### src/rtl/clkdiv_prog_drv.sv
// Programmable integer clock divider driving the 14x output buffer input.
// Latency: O is registered, 1 CLK after the counter phase; ratio change lands at the next period boundary.
// Backpressure: LOAD/ACK handshake; LOAD is ignored while BUSY, ACK pulses one cycle when the ratio is applied.
//
// Ports:
//   CLK   - clock, rising edge
//   RSTB  - asynchronous active-low reset
//   EN    - divider enable; dropping it forces O low on the next edge
//   DIV   - requested ratio, captured only with LOAD while idle (values <2 clamp to 2)
//   LOAD  - ratio-change request, level sampled each edge
//   BUSY  - a captured ratio is waiting for a period boundary
//   ACK   - one-cycle pulse after the edge that applied the pending ratio
//   O     - divided clock, straight from a flop so the buffer never sees a glitch

module clkdiv_prog_drv #(
  parameter int WIDTH       = 4,
  parameter int DEFAULT_DIV = 2
) (
  input  logic             CLK,
  input  logic             RSTB,
  input  logic             EN,
  input  logic [WIDTH-1:0] DIV,
  input  logic             LOAD,
  output logic             BUSY,
  output logic             ACK,
  output logic             O
);

  typedef enum logic {
    ST_IDLE = 1'b0,
    ST_PEND = 1'b1
  } state_t;

  localparam logic [WIDTH-1:0] ONE     = {{(WIDTH-1){1'b0}}, 1'b1};
  localparam logic [WIDTH-1:0] DIV_MIN = WIDTH'(2);
  localparam logic [WIDTH-1:0] DIV_RST = WIDTH'(DEFAULT_DIV);

  state_t           state_q, state_d;
  logic [WIDTH-1:0] cnt_q,   cnt_d;
  logic [WIDTH-1:0] nact_q,  nact_d;
  logic [WIDTH-1:0] npend_q, npend_d;
  logic             o_q,     o_d;
  logic             ack_q,   ack_d;
  logic             busy_q,  busy_d;

  // One extra bit so ceil(N/2) does not overflow when N is the max ratio.
  logic [WIDTH:0]   high_time;
  logic             last_cnt;
  logic             boundary;
  logic [WIDTH-1:0] div_clamped;

  always_comb begin
    high_time   = ({1'b0, nact_q} + {{WIDTH{1'b0}}, 1'b1}) >> 1;
    last_cnt    = (cnt_q == (nact_q - ONE));
    // Every disabled edge counts as a boundary, so a pending ratio never waits on EN.
    boundary    = !EN || last_cnt;
    div_clamped = (DIV < DIV_MIN) ? DIV_MIN : DIV;

    // Phase and output both use the ratio in force before this edge; a new
    // ratio only takes over once the counter is back at zero.
    cnt_d = (EN && !last_cnt) ? (cnt_q + ONE) : '0;
    o_d   = EN && ({1'b0, cnt_q} < high_time);

    state_d = state_q;
    nact_d  = nact_q;
    npend_d = npend_q;
    ack_d   = 1'b0;

    case (state_q)
      ST_IDLE: begin
        // A capture on a boundary edge is deliberately not applied on the same edge.
        if (LOAD) begin
          npend_d = div_clamped;
          state_d = ST_PEND;
        end
      end
      ST_PEND: begin
        if (boundary) begin
          nact_d  = npend_q;
          ack_d   = 1'b1;
          state_d = ST_IDLE;
        end
      end
      default: begin
        state_d = ST_IDLE;
      end
    endcase

    busy_d = (state_d == ST_PEND);
  end

  always_ff @(posedge CLK or negedge RSTB) begin
    if (!RSTB) begin
      state_q <= ST_IDLE;
      cnt_q   <= '0;
      nact_q  <= DIV_RST;
      npend_q <= DIV_RST;
      o_q     <= 1'b0;
      ack_q   <= 1'b0;
      busy_q  <= 1'b0;
    end else begin
      state_q <= state_d;
      cnt_q   <= cnt_d;
      nact_q  <= nact_d;
      npend_q <= npend_d;
      o_q     <= o_d;
      ack_q   <= ack_d;
      busy_q  <= busy_d;
    end
  end

  assign O    = o_q;
  assign ACK  = ack_q;
  assign BUSY = busy_q;

endmodule

### config.mk
export PLATFORM = ihp-sg13g2
export DESIGN_NAME = clkdiv_prog_drv
export DESIGN_NICKNAME = d
export VERILOG_FILES = /design/src/rtl/clkdiv_prog_drv.sv
export SDC_FILE = /design/constraint.sdc
export NUM_CORES = 1
export LEC_CHECK = 0
export BUFFER_PORTS_ARGS = -buffer_cell sg13g2_buf_1
export CAP_MARGIN = 20
export CORE_AREA = 18 18 81 84
export CTS_CLUSTER_DIAMETER = 40
export DETAILED_ROUTE_END_ITERATION = 8
export DIE_AREA = 0 0 99 102
export PLACE_DENSITY = 0.53
export SLEW_MARGIN = 0
export SYNTH_ARGS = -nofsm -noshare
export SYNTH_HDL_FRONTEND = slang
export SYNTH_SLANG_ARGS = --single-unit
### constraint.sdc
create_clock -name CLK -period 1.55 [get_ports CLK]
set_clock_uncertainty 0.15 [all_clocks]
set_input_delay 0.0775 -clock CLK [delete_from_list [all_inputs] [get_ports CLK]]
set_output_delay 0.0775 -clock CLK [all_outputs]
set_load 0.1 [all_outputs]
### ihp-sg13g2_excerpts/config.mk
# From ihp-sg13g2/config.mk (excerpt)
# The design's config.mk overrides what is set with ?=.
export DONT_USE_CELLS += \
sg13g2_lgcp_1 \
sg13g2_sighold \
sg13g2_slgcp_1 \
sg13g2_dfrbp_2
export CORE_MARGIN ?= 17.5
export PLACE_DENSITY ?= 0.65
export MIN_ROUTING_LAYER    ?= Metal2
export MAX_ROUTING_LAYER    ?= Metal5
### ihp-sg13g2_excerpts/tech.lef
# From ihp-sg13g2/lef/sg13g2_tech.lef (excerpt)
LAYER Metal1
  TYPE ROUTING ;
  DIRECTION HORIZONTAL ;
  PITCH 0.42 ;
  WIDTH 0.16 ;
END Metal1
LAYER Metal2
  TYPE ROUTING ;
  DIRECTION VERTICAL ;
  PITCH 0.48 ;
  WIDTH 0.20 ;
END Metal2
LAYER Metal3
  TYPE ROUTING ;
  DIRECTION HORIZONTAL ;
  PITCH 0.42 ;
  WIDTH 0.20 ;
END Metal3
LAYER Metal4
  TYPE ROUTING ;
  DIRECTION VERTICAL ;
  PITCH 0.48 ;
  WIDTH 0.20 ;
END Metal4
LAYER Metal5
  TYPE ROUTING ;
  DIRECTION HORIZONTAL ;
  PITCH 0.42 ;
  WIDTH 0.20 ;
END Metal5
# From ihp-sg13g2/lef/sg13g2_stdcell.lef (excerpt)
SITE CoreSite
  CLASS CORE ;
  SIZE 0.48 BY 3.78 ;
END CoreSite
### ihp-sg13g2_excerpts/setRC.tcl
# From ihp-sg13g2/setRC.tcl (excerpt)
# kohm/um and pF/um, for estimates until the routed wires are extracted.
set_layer_rc -layer Metal2 -resistance 2.53519E-03 -capacitance 1.69121E-04
set_layer_rc -layer Metal3 -resistance 1.54329E-03 -capacitance 1.82832E-04
set_layer_rc -layer Metal4 -resistance 6.31424E-04 -capacitance 1.66454E-04
set_layer_rc -layer Metal5 -resistance 6.84051E-04 -capacitance 8.57431E-05
set_wire_rc -signal -resistance 2.07259E-03 -capacitance 1.73072E-04
set_wire_rc -clock -resistance 2.48603E-03 -capacitance 1.44812E-04
### ihp-sg13g2_excerpts/cells.lib
/* Excerpt of the cell library that the flow read, with its values unchanged. It holds, for a
   selection of cell families, the type with the most instances after synthesis of the first run. It
   also covers part of the worst setup path after layout of the first run. Delay tables are given
   for some arcs of that path. Of an arc's conditions, only those that set its delay on the path are
   kept. The other tables are samples, cut to their first index points. Other cells, attributes and
   tables are omitted. */
/* ihp-sg13g2/lib/sg13g2_stdcell_typ_1p20V_25C.lib */
library (sg13g2_stdcell_typ_1p20V_25C) {
  delay_model : table_lookup;
  capacitive_load_unit (1,pf);
  leakage_power_unit : "1pW";
  time_unit : "1ns";
  voltage_unit : "1V";
  nom_temperature : 25;
  nom_voltage : 1.2;
  operating_conditions (sg13g2_stdcell_typ_1p20V_25C) {
    process : 1;
    temperature : 25;
    voltage : 1.2;
  }
  lu_table_template (TIMING_DELAY_7x7ds1) {
    variable_1 : input_net_transition;
    variable_2 : total_output_net_capacitance;
  }
  power_lut_template (passive_POWER_7x1ds1) {
    variable_1 : input_transition_time;
  }
  cell (sg13g2_a221oi_1) {
    area : 14.5152;
    pin (Y) {
      direction : "output";
      function : "!((A1*A2)+(B1*B2)+C1)";
      timing () {
        related_pin : "A2";
        timing_sense : negative_unate;
        timing_type : combinational;
        when : "(A1 * B1 * !B2 * !C1)";
        cell_rise (TIMING_DELAY_7x7ds1) {
          index_1 ("0.0186, 0.0966, 0.174, 0.3294, 0.6408, 1.263, 2.5074");
          index_2 ("0.001, 0.0234, 0.039, 0.0648, 0.108, 0.18, 0.3");
          values ( \
            "0.118621, 0.318279, 0.455509, 0.682144, 1.06126, 1.69295, 2.74547", \
            "0.148888, 0.349803, 0.48724, 0.714417, 1.09371, 1.72585, 2.77782", \
            "0.16945, 0.373222, 0.510878, 0.738071, 1.11769, 1.74922, 2.80309", \
            "0.200227, 0.415539, 0.554807, 0.782205, 1.16219, 1.79458, 2.84683", \
            "0.241427, 0.486626, 0.633852, 0.867223, 1.24912, 1.88153, 2.93511", \
            "0.2868, 0.592015, 0.759565, 1.01333, 1.41199, 2.05194, 3.10514", \
            "0.339234, 0.742133, 0.949066, 1.24206, 1.68704, 2.36914, 3.44898" \
          );
        }
      }
    }
    pin (A1) {
      direction : "input";
      capacitance : 0.00296655;
    }
    pin (A2) {
      direction : "input";
      capacitance : 0.00300247;
    }
    pin (B1) {
      direction : "input";
      capacitance : 0.00292453;
    }
    pin (B2) {
      direction : "input";
      capacitance : 0.00302059;
    }
    pin (C1) {
      direction : "input";
      capacitance : 0.0028559;
    }
  }
  cell (sg13g2_dfrbpq_1) {
    area : 48.9888;
    cell_leakage_power : 510.516;
    pin (Q) {
      direction : "output";
      function : "IQ";
    }
    pin (CLK) {
      direction : "input";
      capacitance : 0.00276968;
      internal_power () {
        rise_power (passive_POWER_7x1ds1) {
          index_1 ("0.0186, 0.0966, 0.174");
          values ( \
            "0.0110468, 0.0106605, 0.0106869" \
          );
        }
      }
    }
    pin (D) {
      direction : "input";
      capacitance : 0.00141962;
    }
    pin (RESET_B) {
      direction : "input";
      capacitance : 0.00508666;
    }
    ff (IQ,IQN) {
      clear : "RESET_B'";
      clocked_on : "CLK";
      next_state : "D";
    }
  }
  cell (sg13g2_mux2_1) {
    area : 18.144;
    cell_leakage_power : 246.339;
    pin (X) {
      direction : "output";
      function : "(!S*A0)+(S*A1)";
      timing () {
        related_pin : "S";
        timing_sense : negative_unate;
        timing_type : combinational;
        when : "(A0 * !A1)";
        cell_fall (TIMING_DELAY_7x7ds1) {
          index_1 ("0.0186, 0.0966, 0.174, 0.3294, 0.6408, 1.263, 2.5074");
          index_2 ("0.001, 0.0234, 0.039, 0.0648, 0.108, 0.18, 0.3");
          values ( \
            "0.138607, 0.204684, 0.240811, 0.299048, 0.395457, 0.555442, 0.821987", \
            "0.171992, 0.237997, 0.274246, 0.332492, 0.428918, 0.58914, 0.855724", \
            "0.193266, 0.259153, 0.295551, 0.353757, 0.450214, 0.610351, 0.876965", \
            "0.223782, 0.289763, 0.326061, 0.384371, 0.480781, 0.640974, 0.90745", \
            "0.268417, 0.334422, 0.370815, 0.429111, 0.525507, 0.685743, 0.952196", \
            "0.330238, 0.396961, 0.433315, 0.491585, 0.588106, 0.748273, 1.01484", \
            "0.412935, 0.481315, 0.517845, 0.576458, 0.672935, 0.833431, 1.0999" \
          );
        }
      }
    }
    pin (A0) {
      direction : "input";
      capacitance : 0.00278055;
    }
    pin (A1) {
      direction : "input";
      capacitance : 0.00288461;
    }
    pin (S) {
      direction : "input";
      capacitance : 0.00505031;
    }
  }
  cell (sg13g2_o21ai_1) {
    area : 9.072;
    cell_leakage_power : 126.64;
    pin (Y) {
      direction : "output";
      function : "!((A1+A2)*B1)";
    }
    pin (A1) {
      direction : "input";
      capacitance : 0.00337155;
    }
    pin (A2) {
      direction : "input";
      capacitance : 0.0033406;
    }
    pin (B1) {
      direction : "input";
      capacitance : 0.00320963;
    }
  }
  cell (sg13g2_xnor2_1) {
    area : 14.5152;
    cell_leakage_power : 194.767;
    pin (Y) {
      direction : "output";
      function : "!(A^B)";
    }
    pin (A) {
      direction : "input";
      capacitance : 0.00562179;
    }
    pin (B) {
      direction : "input";
      capacitance : 0.00508831;
    }
  }
}
== Word level (Yosys, flattened, before mapping) ==
Cells that the tools add are included.
Storage, ports and cells
  register bits after elaboration: 15
  latch bits: 0
  bits in writable memories: 0
  memory bits (read-only): 0
  input bits: 8
  output and inout port bits: 3
  word-level logic and storage cells: 27
  memories kept: 0
Operators by class
  add/subtract/negate cells: 3
  multiply operators: 0
  div/mod/pow operators: 0
  magnitude comparators: 2
  equal/unequal tests: 1
  shift operators: 0
  multiplexer cells: 7
  bitwise operators: 1
  reduce and logical (&&, ||, !) cells: 7
Operators by type and width (number)
  $mux W4: 2
  $add A4 B1 Y5 const B: 1
  $add A4 B1 Y4 const B: 1
  $eq A4 B4 Y1: 1
  $lt A4 B2 Y1 const B: 1
  $lt A4 B4 Y1: 1
  $mux W1: 4
  $reduce_and A2 Y1: 2
  $sub A4 B1 Y4 const B: 1
  $logic_and A1 B1 Y1: 2
  $logic_not A1 Y1: 2
  $pmux W1 S2: 1
  $logic_or A1 B1 Y1: 1
  $not A1 Y1: 1

== Depth between registers and ports, before layout ==
Gate-level depths: netlist of the first run.
  depth in word-level cells: 5
  gate-level depth with buffers: 6

== Worst setup path after synthesis of the first run ==
OpenSTA, ideal clock, no wires.
  path type: reg-to-reg
  from: register BUSY (netlist name)
  to: register nact_q[0]
  library setup time: 0.122 ns
  arrival: 0.945 ns
  slack: 0.333 ns
  cell stages (with the launch flop): 5
  path buffers: 1
  period minus slack after synthesis: 1.217 ns
  path through: dfrbpq_1 -> inv_1 -> a221oi_1 -> buf_2 -> mux2_1
RTL lines
  to (signal assigned): RTL line 104  | nact_q <= nact_d;
  to (decl): RTL line 40  | logic [WIDTH-1:0] nact_q, nact_d;

== Final worst setup path of the first run ==
  from: register nact_q[2]
  to: register nact_q[3]
On the way
  cells in the longest elaborated chain, start to end: 4
Ends and longest elaborated chain
  $sub A4 B1 Y4: RTL line 54  | last_cnt = (cnt_q == (nact_q - ONE));
  $eq A4 B4 Y1: RTL line 54
  $logic_or A1 B1 Y1: RTL line 56  | boundary = !EN || last_cnt;
  $reduce_and A2 Y1 (no line)
No other way between the ends.
A chain may end at the register's enable or synchronous reset.

== The excerpt's cells in the synthesized netlist of the first run ==
Cells by type
  dfrbpq_1: number 15, area of all instances 734.8 µm²
  mux2_1: number 6, area of all instances 108.9 µm²
  xnor2_1: number 6, area of all instances 87.1 µm²
  o21ai_1: number 5, area of all instances 45.4 µm²
  a221oi_1: number 1, area of all instances 14.5 µm²
  types not in the excerpt (13): number 34, area of all instances 295.7 µm²
  total: number 67, area of all instances 1286.4 µm²

== Cell delays on the worst setup path of the routed design of the first run ==
Loads are pin plus wire capacitance. Wire resistance can move a delay away from a plain table lookup.
Start of the path
  path type: reg-to-reg
  clock arrival at the launching flip-flop: 0.1734 ns
Arcs
  dfrbpq_1: pins CLK->Q, edges rise->rise, input wire delay 0.0000 ns, slew at the input 0.0430 ns, fanout 5, load 0.0252 pF, arc delay 0.2381 ns, arrival at the output 0.4115 ns
  xor2_1: pins A->X, edges rise->rise, input wire delay 0.0005 ns, slew at the input 0.1080 ns, fanout 1, load 0.0069 pF, arc delay 0.1476 ns, arrival at the output 0.5595 ns
  xnor2_1: pins B->Y, edges rise->rise, input wire delay 0.0001 ns, slew at the input 0.0874 ns, fanout 1, load 0.0040 pF, arc delay 0.1055 ns, arrival at the output 0.6651 ns
  o21ai_1: pins B1->Y, edges rise->fall, input wire delay 0.0000 ns, slew at the input 0.0721 ns, fanout 2, load 0.0080 pF, arc delay 0.0782 ns, arrival at the output 0.7434 ns
  a221oi_1: pins A2->Y, edges fall->rise, input wire delay 0.0001 ns, slew at the input 0.0703 ns, fanout 1, load 0.0040 pF, arc delay 0.1654 ns, arrival at the output 0.9088 ns
  buf_1: pins A->X, edges rise->rise, input wire delay 0.0000 ns, slew at the input 0.1194 ns, fanout 5, load 0.0291 pF, arc delay 0.1712 ns, arrival at the output 1.0800 ns
  mux2_1: pins S->X, edges rise->fall, input wire delay 0.0004 ns, slew at the input 0.1246 ns, fanout 1, load 0.0019 pF, arc delay 0.1824 ns, arrival at the output 1.2628 ns
End of the path
  arrival: 1.2629 ns
  data required time: 1.4619 ns
  slack: 0.1990 ns

==> out/metrics.yaml, run 1 <==
grt_max_degree: 9
port_buffers: 10
io_pins: 11
crit_buf_inv: 1
cp.arrival_ns: 1.26
cts.sinks: 15
cp_cell_sequence: "xor2_1, xnor2_1, o21ai_1, a221oi_1, buf_1, mux2_1"
n_tap_cell: 0
hold_viol: 0
clockBufferDepth: 2
syn_area_um2: 1290
whs_ns: 0.0268
grt_antenna_before_repair: 0
fin_crit_ns: 1.35
path_class: "reg -> reg"
hold_depth: 3
drv_fanout: 0
crit_family: "XOR/XNOR gates"
drtAntennaViolNets: 0
synth_top_area_cell: "dfrbpq_1"
n_antenna_cell: 0
critical-path-slowest-cell: "dfrbpq_1"
ys_warn_count: 1
gp_congestion: 0.477
die_height_um: 102
grt_pass1_vias: 534
placementRows: 17
power_density_nw_per_um2: 1010
finalCritPeriodShare: 0.872
htree_num_levels: 2
firstDrtPassIters: 4
cts_resized: 0
drv_cap: 0
report.final.slew_viol_count: 0
ys_types: 18
tightest_slew_ns: 0.418
overflow: 0
num_vias: 501
wl_metal2_um: 986
setup_viol: 0
synth.area.top_cells: "dfrbpq_1, mux2_1, xnor2_1"
p_leak_uw: 0.165
via_per_inst: 5.63
rsz0062_at_grt: "no"
grt_first_pass_wirelength_um: 3250
power_uw: 1520
avgSynthCellArea_um2: 19.2
crit_required_ns: 1.46
hpwl_um: 1400
max_slew_margin: 0.833
coreArea_um2: 4010
cts.reportedPaths.clkPinSlew_ns: 0.05
num-fill-cells: 248
fin_tns_setup_ns: 0
synth_nets: 75
cp.depth: 6
die_w_um: 99
synthToLayoutAreaGrowth_pct: 16.4
cts_made_buffers: 5
wl_per_cell_um: 21.6
drc: 0
die-area_um2: 10100
drt_wl_total_um: 1920
cts_root_buf: "buf_2"
synth_top_area_share: 0.571
fmax_mhz: 740
metal3WireLength_um: 904
ys_seq_area_frac: 0.571
crit_fanout: 5
floorplan.initialDensity: 0.321
num-nets-final: 98
wl_metal4_um: 34
max_stage_delay_ns: 0.24
gr-usage-all-layers: 0.0319
drt_iter0_markers: 25
clock_latency_ns: 0.18
critPathLaunchType: "register"
fin_util: 0.373
ys_ff_latch: 15
critPathCaptureType: "register"
drive_above_1_share: 0.0674
cts_tree: "done"
outcome: "complete, no violations"
peakVddDrop_v: 0.00539
r2r_cells: 6
min_path_type: "in -> reg"
syn_inst: 67
-- timing repair --
item | CTS | global route
endpoints found under the setup margin | 0 | 0
hold buffers | 5 | 0
setup buffers | 0 | 0
hold endpoints to repair | 5 | 0
-- cell usage after synthesis (all sizes together) --
cell type / number
a21o: 1
a21oi: 4
a221oi: 1
a22oi: 1
buf: 1
dfrbpq: 15
inv: 4
mux2: 6
nand2: 5
nand2b: 4
nand3: 1
nor2: 5
nor2b: 4
nor3: 2
o21ai: 5
xnor2: 6
xor2: 2
-- cell type report --
cell class,count,area (um^2),area share
Multi-Input combinational cell,47,521,0.348
Sequential cell,15,735,0.491
Timing Repair Buffer,17,169,0.113
Inverter,4,21.8,0.0145
Clock inverter,1,5.44,0.00364
Clock buffer,5,45.4,0.0303
-- power breakdown --
part	total (uW)	switching (uW)	internal, uW
combinational	511	297	214
sequential	853	90.2	763
clock	153	86.8	65.6
-- cell usage in the layout (no fill, tap or decap) --
cell type / count
a21o_1: 1
a21oi_1: 4
a221oi_1: 1
a22oi_1: 1
buf_1: 12
buf_2: 5
dfrbpq_1: 15
dlygate4sd3_1: 5
inv_1: 5
mux2_1: 6
nand2_1: 5
nand2b_1: 4
nand3_1: 1
nor2_1: 5
nor2b_1: 3
nor2b_2: 1
nor3_1: 2
o21ai_1: 5
xnor2_1: 6
xor2_1: 2
-- sequential cells by signal, indices dropped and copies added, names as in the netlist --
register,count
npend_q,4
O,1
cnt_q,4
BUSY,1
ACK,1
nact_q,4
-- metal layers --
layer | up-vias | share of wire | GRT usage
Metal5 | - | 0 | 0
Metal4 | 0 | 0.018 | 0
Metal3 | 4 | 0.47 | 0.0520
Metal2 | 219 | 0.51 | 0.0780
Metal1 | 278 | - | -
-- cell families (layout without fill, tap and decap cells) --
kind of cell / after synthesis / in the layout / share of synthesized area
DFF: 15 / 15 / 0.571
buffers and inverters: 5 / 27 / 0.0240
xor gates and xnor gates: 8 / 8 / 0.0903
and+or+nand+nor: 21 / 21 / 0.137
muxes: 6 / 6 / 0.0846
AOI/OAI and AO/OA: 12 / 12 / 0.0931
-- final timing paths --
path	end	slack [ns]	start
hold / removal	BUSY	0.03	LOAD
hold reg to reg	npend_q[0]	0.14	npend_q[0]
setup / recovery	nact_q[3]	0.20	nact_q[2]
min in group asynchronous	O	0.10	RSTB
max in group asynchronous	nact_q[2]	0.85	RSTB
setup reg to reg	nact_q[3]	0.20	nact_q[2]
-- worst reg2reg max path, stage by stage (launching register included) --
cell,delay (ns)
dfrbpq_1,0.24
xor2_1,0.15
xnor2_1,0.11
o21ai_1,0.08
a221oi_1,0.17
buf_1,0.17
mux2_1,0.18
-- metrics by stage --
step | instance area [um^2] | setup slack, ns | instances
2_1_floorplan | 1290 | 0.333 | 67
3_3_place_gp | 1360 | 0.216 | 78
3_5_place_dp | 1360 | 0.207 | 78
4_1_cts | 1500 | 0.194 | 89
5_1_grt | 1500 | 0.0748 | 89
6_report | 1500 | 0.199 | 89
Power figures use the tool's default switching activity.
==> run 2: changes to the inputs <==
--- a/config.mk
+++ b/config.mk
@@ -13,4 +13,5 @@
 export DIE_AREA = 0 0 99 102
 export PLACE_DENSITY = 0.53
+export SKIP_LAST_GASP = 1
 export SLEW_MARGIN = 0
 export SYNTH_ARGS = -nofsm -noshare
==> constraint.sdc (replaced) <==
create_clock -name CLK -period 1.6 [get_ports CLK]
set_clock_uncertainty 0.15 [all_clocks]
set_input_delay 0.32 -clock CLK [delete_from_list [all_inputs] [get_ports CLK]]
set_output_delay 0.32 -clock CLK [all_outputs]
set_load 0.1 [all_outputs]
==> run 2 against run 1 <==
Compared with the run above: first-iteration DRC count decreased by 36%; cell area down 5.3%; sequential cell count did not move; cell count decreased by 5.6%; maximum frequency is 0.25% higher; setup slack gained 0.053 ns; global-route usage shrank 0.10 points; critical path depth unchanged; sequential power down 3.3%; critical endpoint unchanged; largest power group unchanged.
==> out/metrics.yaml, run 2 (synthesis gave the netlist of run 1 again) <==
grt_first_pass_wirelength_um: 3050
io_pins: 11
power_switching_uw: 457
num-nets-final: 93
crit_fanout: 5
synthToLayoutAreaGrowth_pct: 10.2
cts.reportedPaths.clkPinSlew_ns: 0.04
fin_crit_ns: 1.35
swShare: 0.313
grt_antenna_before_repair: 0
floorplan.initialDensity: 0.321
die-area_um2: 10100
max_slew_margin: 0.833
crit_required_ns: 1.51
rsz0062_at_grt: "no"
drc: 0
placed_area_um2: 1370
clockBufferDepth: 2
drt_wl_total_um: 1860
multiInputGateArea_um2: 521
critPathLaunchType: "register"
peakVddDrop_v: 0.00736
coreArea_um2: 4010
path_class: "reg -> reg"
outcome: "complete, no violations"
report.final.slew_viol_count: 0
hpwl_um: 1400
via_per_inst: 5.71
drv_cap: 0
die_w_um: 99
fin_util: 0.353
clock_latency_ns: 0.18
num_vias: 480
stdcell_area_um2: 1420
port_buffers: 10
wl_per_cell_um: 22.1
postCtsSetupBuffers: 0
p_int_uw: 1000
cts_tree: "done"
overflow: 0
placementRows: 17
p_comb_frac: 0.336
cp.arrival_ns: 1.26
htree_num_levels: 2
clkPwrFrac: 0.100
cts.sinks: 15
top_regs: "cnt_q: 4 flops, nact_q: 4 flops, npend_q: 4 flops"
drtAntennaViolNets: 0
power_density_nw_per_um2: 1030
hold_viol: 0
p_leak_uw: 0.165
n_tap_cell: 0
gp_congestion: 0.478
drive_above_1_share: 0.0833
tightest_slew_ns: 0.418
firstDrtPassIters: 3
cts_resized: 0
min_path_type: "reg -> reg"
drt_iter0_markers: 16
ff_latch_area_um2: 735
gr-usage-all-layers: 0.0309
critPathCaptureType: "register"
grt_pass1_vias: 526
fin_tns_setup_ns: 0
cts_root_buf: "buf_2"
finalCritPeriodShare: 0.842
final_common_cell: "dfrbpq_1"
num-fill-cells: 269
setup_viol: 0
ctsHoldBuffers: 0
fmax_mhz: 742
die_height_um: 102
grt_max_degree: 9
n_antenna_cell: 0
cts_made_buffers: 5
drv_fanout: 0
final_cell_mix: "dfrbpq_1, buf_1, xnor2_1, mux2_1, buf_2"
power_uw: 1460
seqPwrFrac: 0.564
==> run 2: worst max-delay path: stages, from the launching register on <==
cell and delay (ns):
dfrbpq_1 0.24, xor2_1 0.15, xnor2_1 0.11, o21ai_1 0.08
a221oi_1 0.17, buf_1 0.16, mux2_1 0.18
==> run 2: path summary, 6_finish.rpt <==
path / from / to / slack [ns] / depth (start not counted)
worst max register to register: nact_q[2] / nact_q[3] / 0.25 / 6
min in group asynchronous: RSTB / O / 0.33 / 1
worst min register to register: npend_q[0] / npend_q[0] / 0.15 / 2
max in group asynchronous: RSTB / nact_q[2] / 0.76 / 2
worst max-delay path: nact_q[2] / nact_q[3] / 0.25 / 6
worst min-delay path: npend_q[0] / npend_q[0] / 0.15 / 2
==> run 2: layout make-up <==
| cell class | count | area share |
|---|---|---|
| sequential | 15 | 0.519 |
| multi-input combinational | 47 | 0.367 |
| timing repair buffer | 12 | 0.0627 |
| clock buffer | 5 | 0.0320 |
| inverter | 4 | 0.0154 |
| clock inverter | 1 | 0.00384 |
==> run 2: through the flow <==
step | setup WS (ns) | hold slack (ns) | cells
final | 0.252 | 0.150 | 84
after global routing | 0.143 | 0.149 | 84
after CTS | 0.236 | 0.150 | 84
after detailed placement | 0.269 | 0.138 | 78
after global placement | 0.263 | 0.138 | 78
after floorplan | 0.383 | 0.112 | 67
==> run 2: per-layer routing <==
metal / track usage / routed length (um) / vias up
Metal2: 0.0733 / 963 / 206
Metal1: - / - / 272
Metal4: 0 / 14 / 0
Metal3: 0.0520 / 877 / 2
Metal5: 0 / 0 / -
==> run 2: power groups by stage <==
stage	combinational, uW	clock (uW)	sequential [uW]
2_1_floorplan	296	0	937
3_3_place_gp	491	0	838
3_5_place_dp	491	0	836
4_1_cts	494	153	828
5_1_grt	538	168	842
6_report	490	146	825
==> run 3: changes to the inputs <==
PLACE_DENSITY = 0.54   (was 0.53)
clock period = 1.15 ns   (was 1.6 ns; I/O delays follow)
==> run 3 against run 2 <==
Compared with the run above: the flow now finishes with violations (negative setup slack); routed wire length increased by 13%; highest routed layer unchanged; clock power grew 38%; global-route usage up 0.25 points; sequential share of layout area fell by 5.4 points; sequential power grew 37%; maximum frequency grew 10%; total power up 52%; setup slack worse by 0.33 ns; count of clock-buffer cells in the layout stayed put; register-to-register slack lost 0.33 ns; cell area increased by 13%; die area is the same; critical path type unchanged.
==> out/metrics.yaml, run 3 (synthesis gave the netlist of run 1 again) <==
outcome: "complete, but fails checks"
violations: "negative setup slack"
metal4_usage: 0
fin_ws_ns: -0.0734
io_pins: 11
n_antenna_cell: 0
via_per_inst: 5.26
r2r-start: "cnt_q[2]"
num-nets-final: 115
whs_ns: 0.0692
peakVddDrop_v: 0.0115
hold_viol: 0
seqPwrFrac: 0.509
drt_wl_total_um: 2090
grt_antenna_before_repair: 0
rr_endpoint: "nact_q[1]"
cts_root_buf: "buf_2"
drc: 0
num-fill-cells: 265
busiest_layer: "Metal2"
clkPwrFrac: 0.091
clockBufferDepth: 2
port_buffers: 10
grt_pass1_vias: 590
coreArea_um2: 4010
overflow: 0
drive_above_1_share: 0.179
wl_per_cell_um: 19.7
final_common_cell: "buf_1"
final_cell_mix: "buf_1, buf_2, dfrbpq_1"
setup_viol: 5
num_vias: 558
clock_latency_ns: 0.18
tightest_slew_ns: 0.215
hold_start: "DIV[0]"
crit_fanout: 5
hpwl_um: 1630
power_switching_uw: 683
cts_tree: "done"
finalCritPeriodShare: 1.06
crit_required_ns: 1.06
grt_max_degree: 8
path_class: "reg -> reg"
n_tap_cell: 0
grt_util_metal3: 0.0509
r2r_slack_ns: -0.07
wl_metal2_um: 1200
gr-usage-metal2: 0.0860
wl_metal4_um: 15
cts.sinks: 15
drtAntennaViolNets: 0
instances_no_fill: 106
floorplan.initialDensity: 0.321
die_w_um: 99
p_int_uw: 1540
power_density_nw_per_um2: 1390
rsz0062_at_grt: "yes"
whs_endpoint: "npend_q[0]"
swShare: 0.307
die_height_um: 102
p_comb_frac: 0.400
min_path_type: "in -> reg"
critPathLaunchType: "register"
max_slew_margin: 0.914
drt_iter0_markers: 35
ctsHoldBuffers: 0
cts.reportedPaths.clkPinSlew_ns: 0.05
drv_cap: 0
firstDrtPassIters: 4
cp.arrival_ns: 1.14
metal3WireLength_um: 874
critPathCaptureType: "register"
placementRows: 17
synthToLayoutAreaGrowth_pct: 24.7
top_regs: "cnt_q: 4 flops, nact_q: 4 flops, npend_q: 4 flops"
hold_depth: 3
p_leak_uw: 0.154
cts_made_buffers: 5
die-area_um2: 10100
report.final.slew_viol_count: 0
grt_first_pass_wirelength_um: 3350
fin_crit_ns: 1.22
gp_congestion: 0.492
gr-usage-all-layers: 0.0334
r2r_cells: 6
dpl_worst_slack_ns: -0.0872
drv_fanout: 0
place_inst: 96
fmax_mhz: 817
htree_num_levels: 2
-- run 3: cell count changes in the layout (fill, tap and decap cells not counted) --
cell	previous run	this run
dfrbpq_2	0	6
buf_4	0	1
buf_2	6	11
dfrbpq_1	15	9
buf_1	11	27
-- run 3: how the worst max path moves through the flow --
stage          startpoint   endpoint  slack (ns)  cells after the start
2_1_floorplan   nact_q[2]  nact_q[3]      -0.003                      6
5_1_grt         nact_q[2]  nact_q[2]       -0.15                      6
6_report         cnt_q[2]  nact_q[1]       -0.07                      6
4_1_cts         nact_q[2]  nact_q[1]       -0.08                      6
3_3_place_gp    nact_q[1]  nact_q[1]       -0.08                      6
3_5_place_dp    nact_q[1]  nact_q[1]       -0.09                      6
-- run 3: routing by layer --
layer	share of wire	vias up
Metal5	0	-
Metal4	0.0072	0
Metal3	0.42	4
Metal2	0.57	239
Metal1	-	315
-- run 3: stage by stage --
step | TNS [ns] | cell area (um^2) | utilization | power, uW
final | -0.313 | 1600 | 0.400 | 2220
after detailed placement | -0.366 | 1510 | 0.377 | 1980
after CTS | -0.343 | 1580 | 0.394 | 2200
after global routing | -1.19 | 1600 | 0.400 | 2370
after floorplan | -0.0132 | 1290 | - | 1730
after global placement | -0.311 | 1510 | 0.377 | 1970
-- run 3: area by class of cell --
cell class | count | area (um^2) | area share
repair buffers | 34 | 265 | 0.165
inverters | 4 | 21.8 | 0.0136
multi-input cells | 47 | 521 | 0.325
clock inverters | 1 | 5.44 | 0.00339
clock buffers | 5 | 45.4 | 0.0283
flip-flops and latches | 15 | 746 | 0.465
-- run 3: power by group through the flow --
stage                     clock network, uW  logic, uW  registers (uW)
final                                   202        889            1130
after global routing                    233        982            1150
after CTS                               208        858            1130
after detailed placement                  0        842            1140
after global placement                    0        833            1140
after floorplan                           0        412            1320
-- run 3: what timing repair did --
action | CTS | global route
gates cloned | 0 | 0
endpoints found under the setup margin | 8 | 10
setup buffers | 2 | 2
pin swaps | 2 | 7
gates resized for setup | 1 | 1
-- run 3: critical path, cell delays in order, from the launching register on --
cell and delay [ns]:
dfrbpq_1 0.20, xor2_1 0.12, xnor2_1 0.10, o21ai_1 0.08, a221oi_1 0.15, buf_2 0.14
mux2_1 0.16
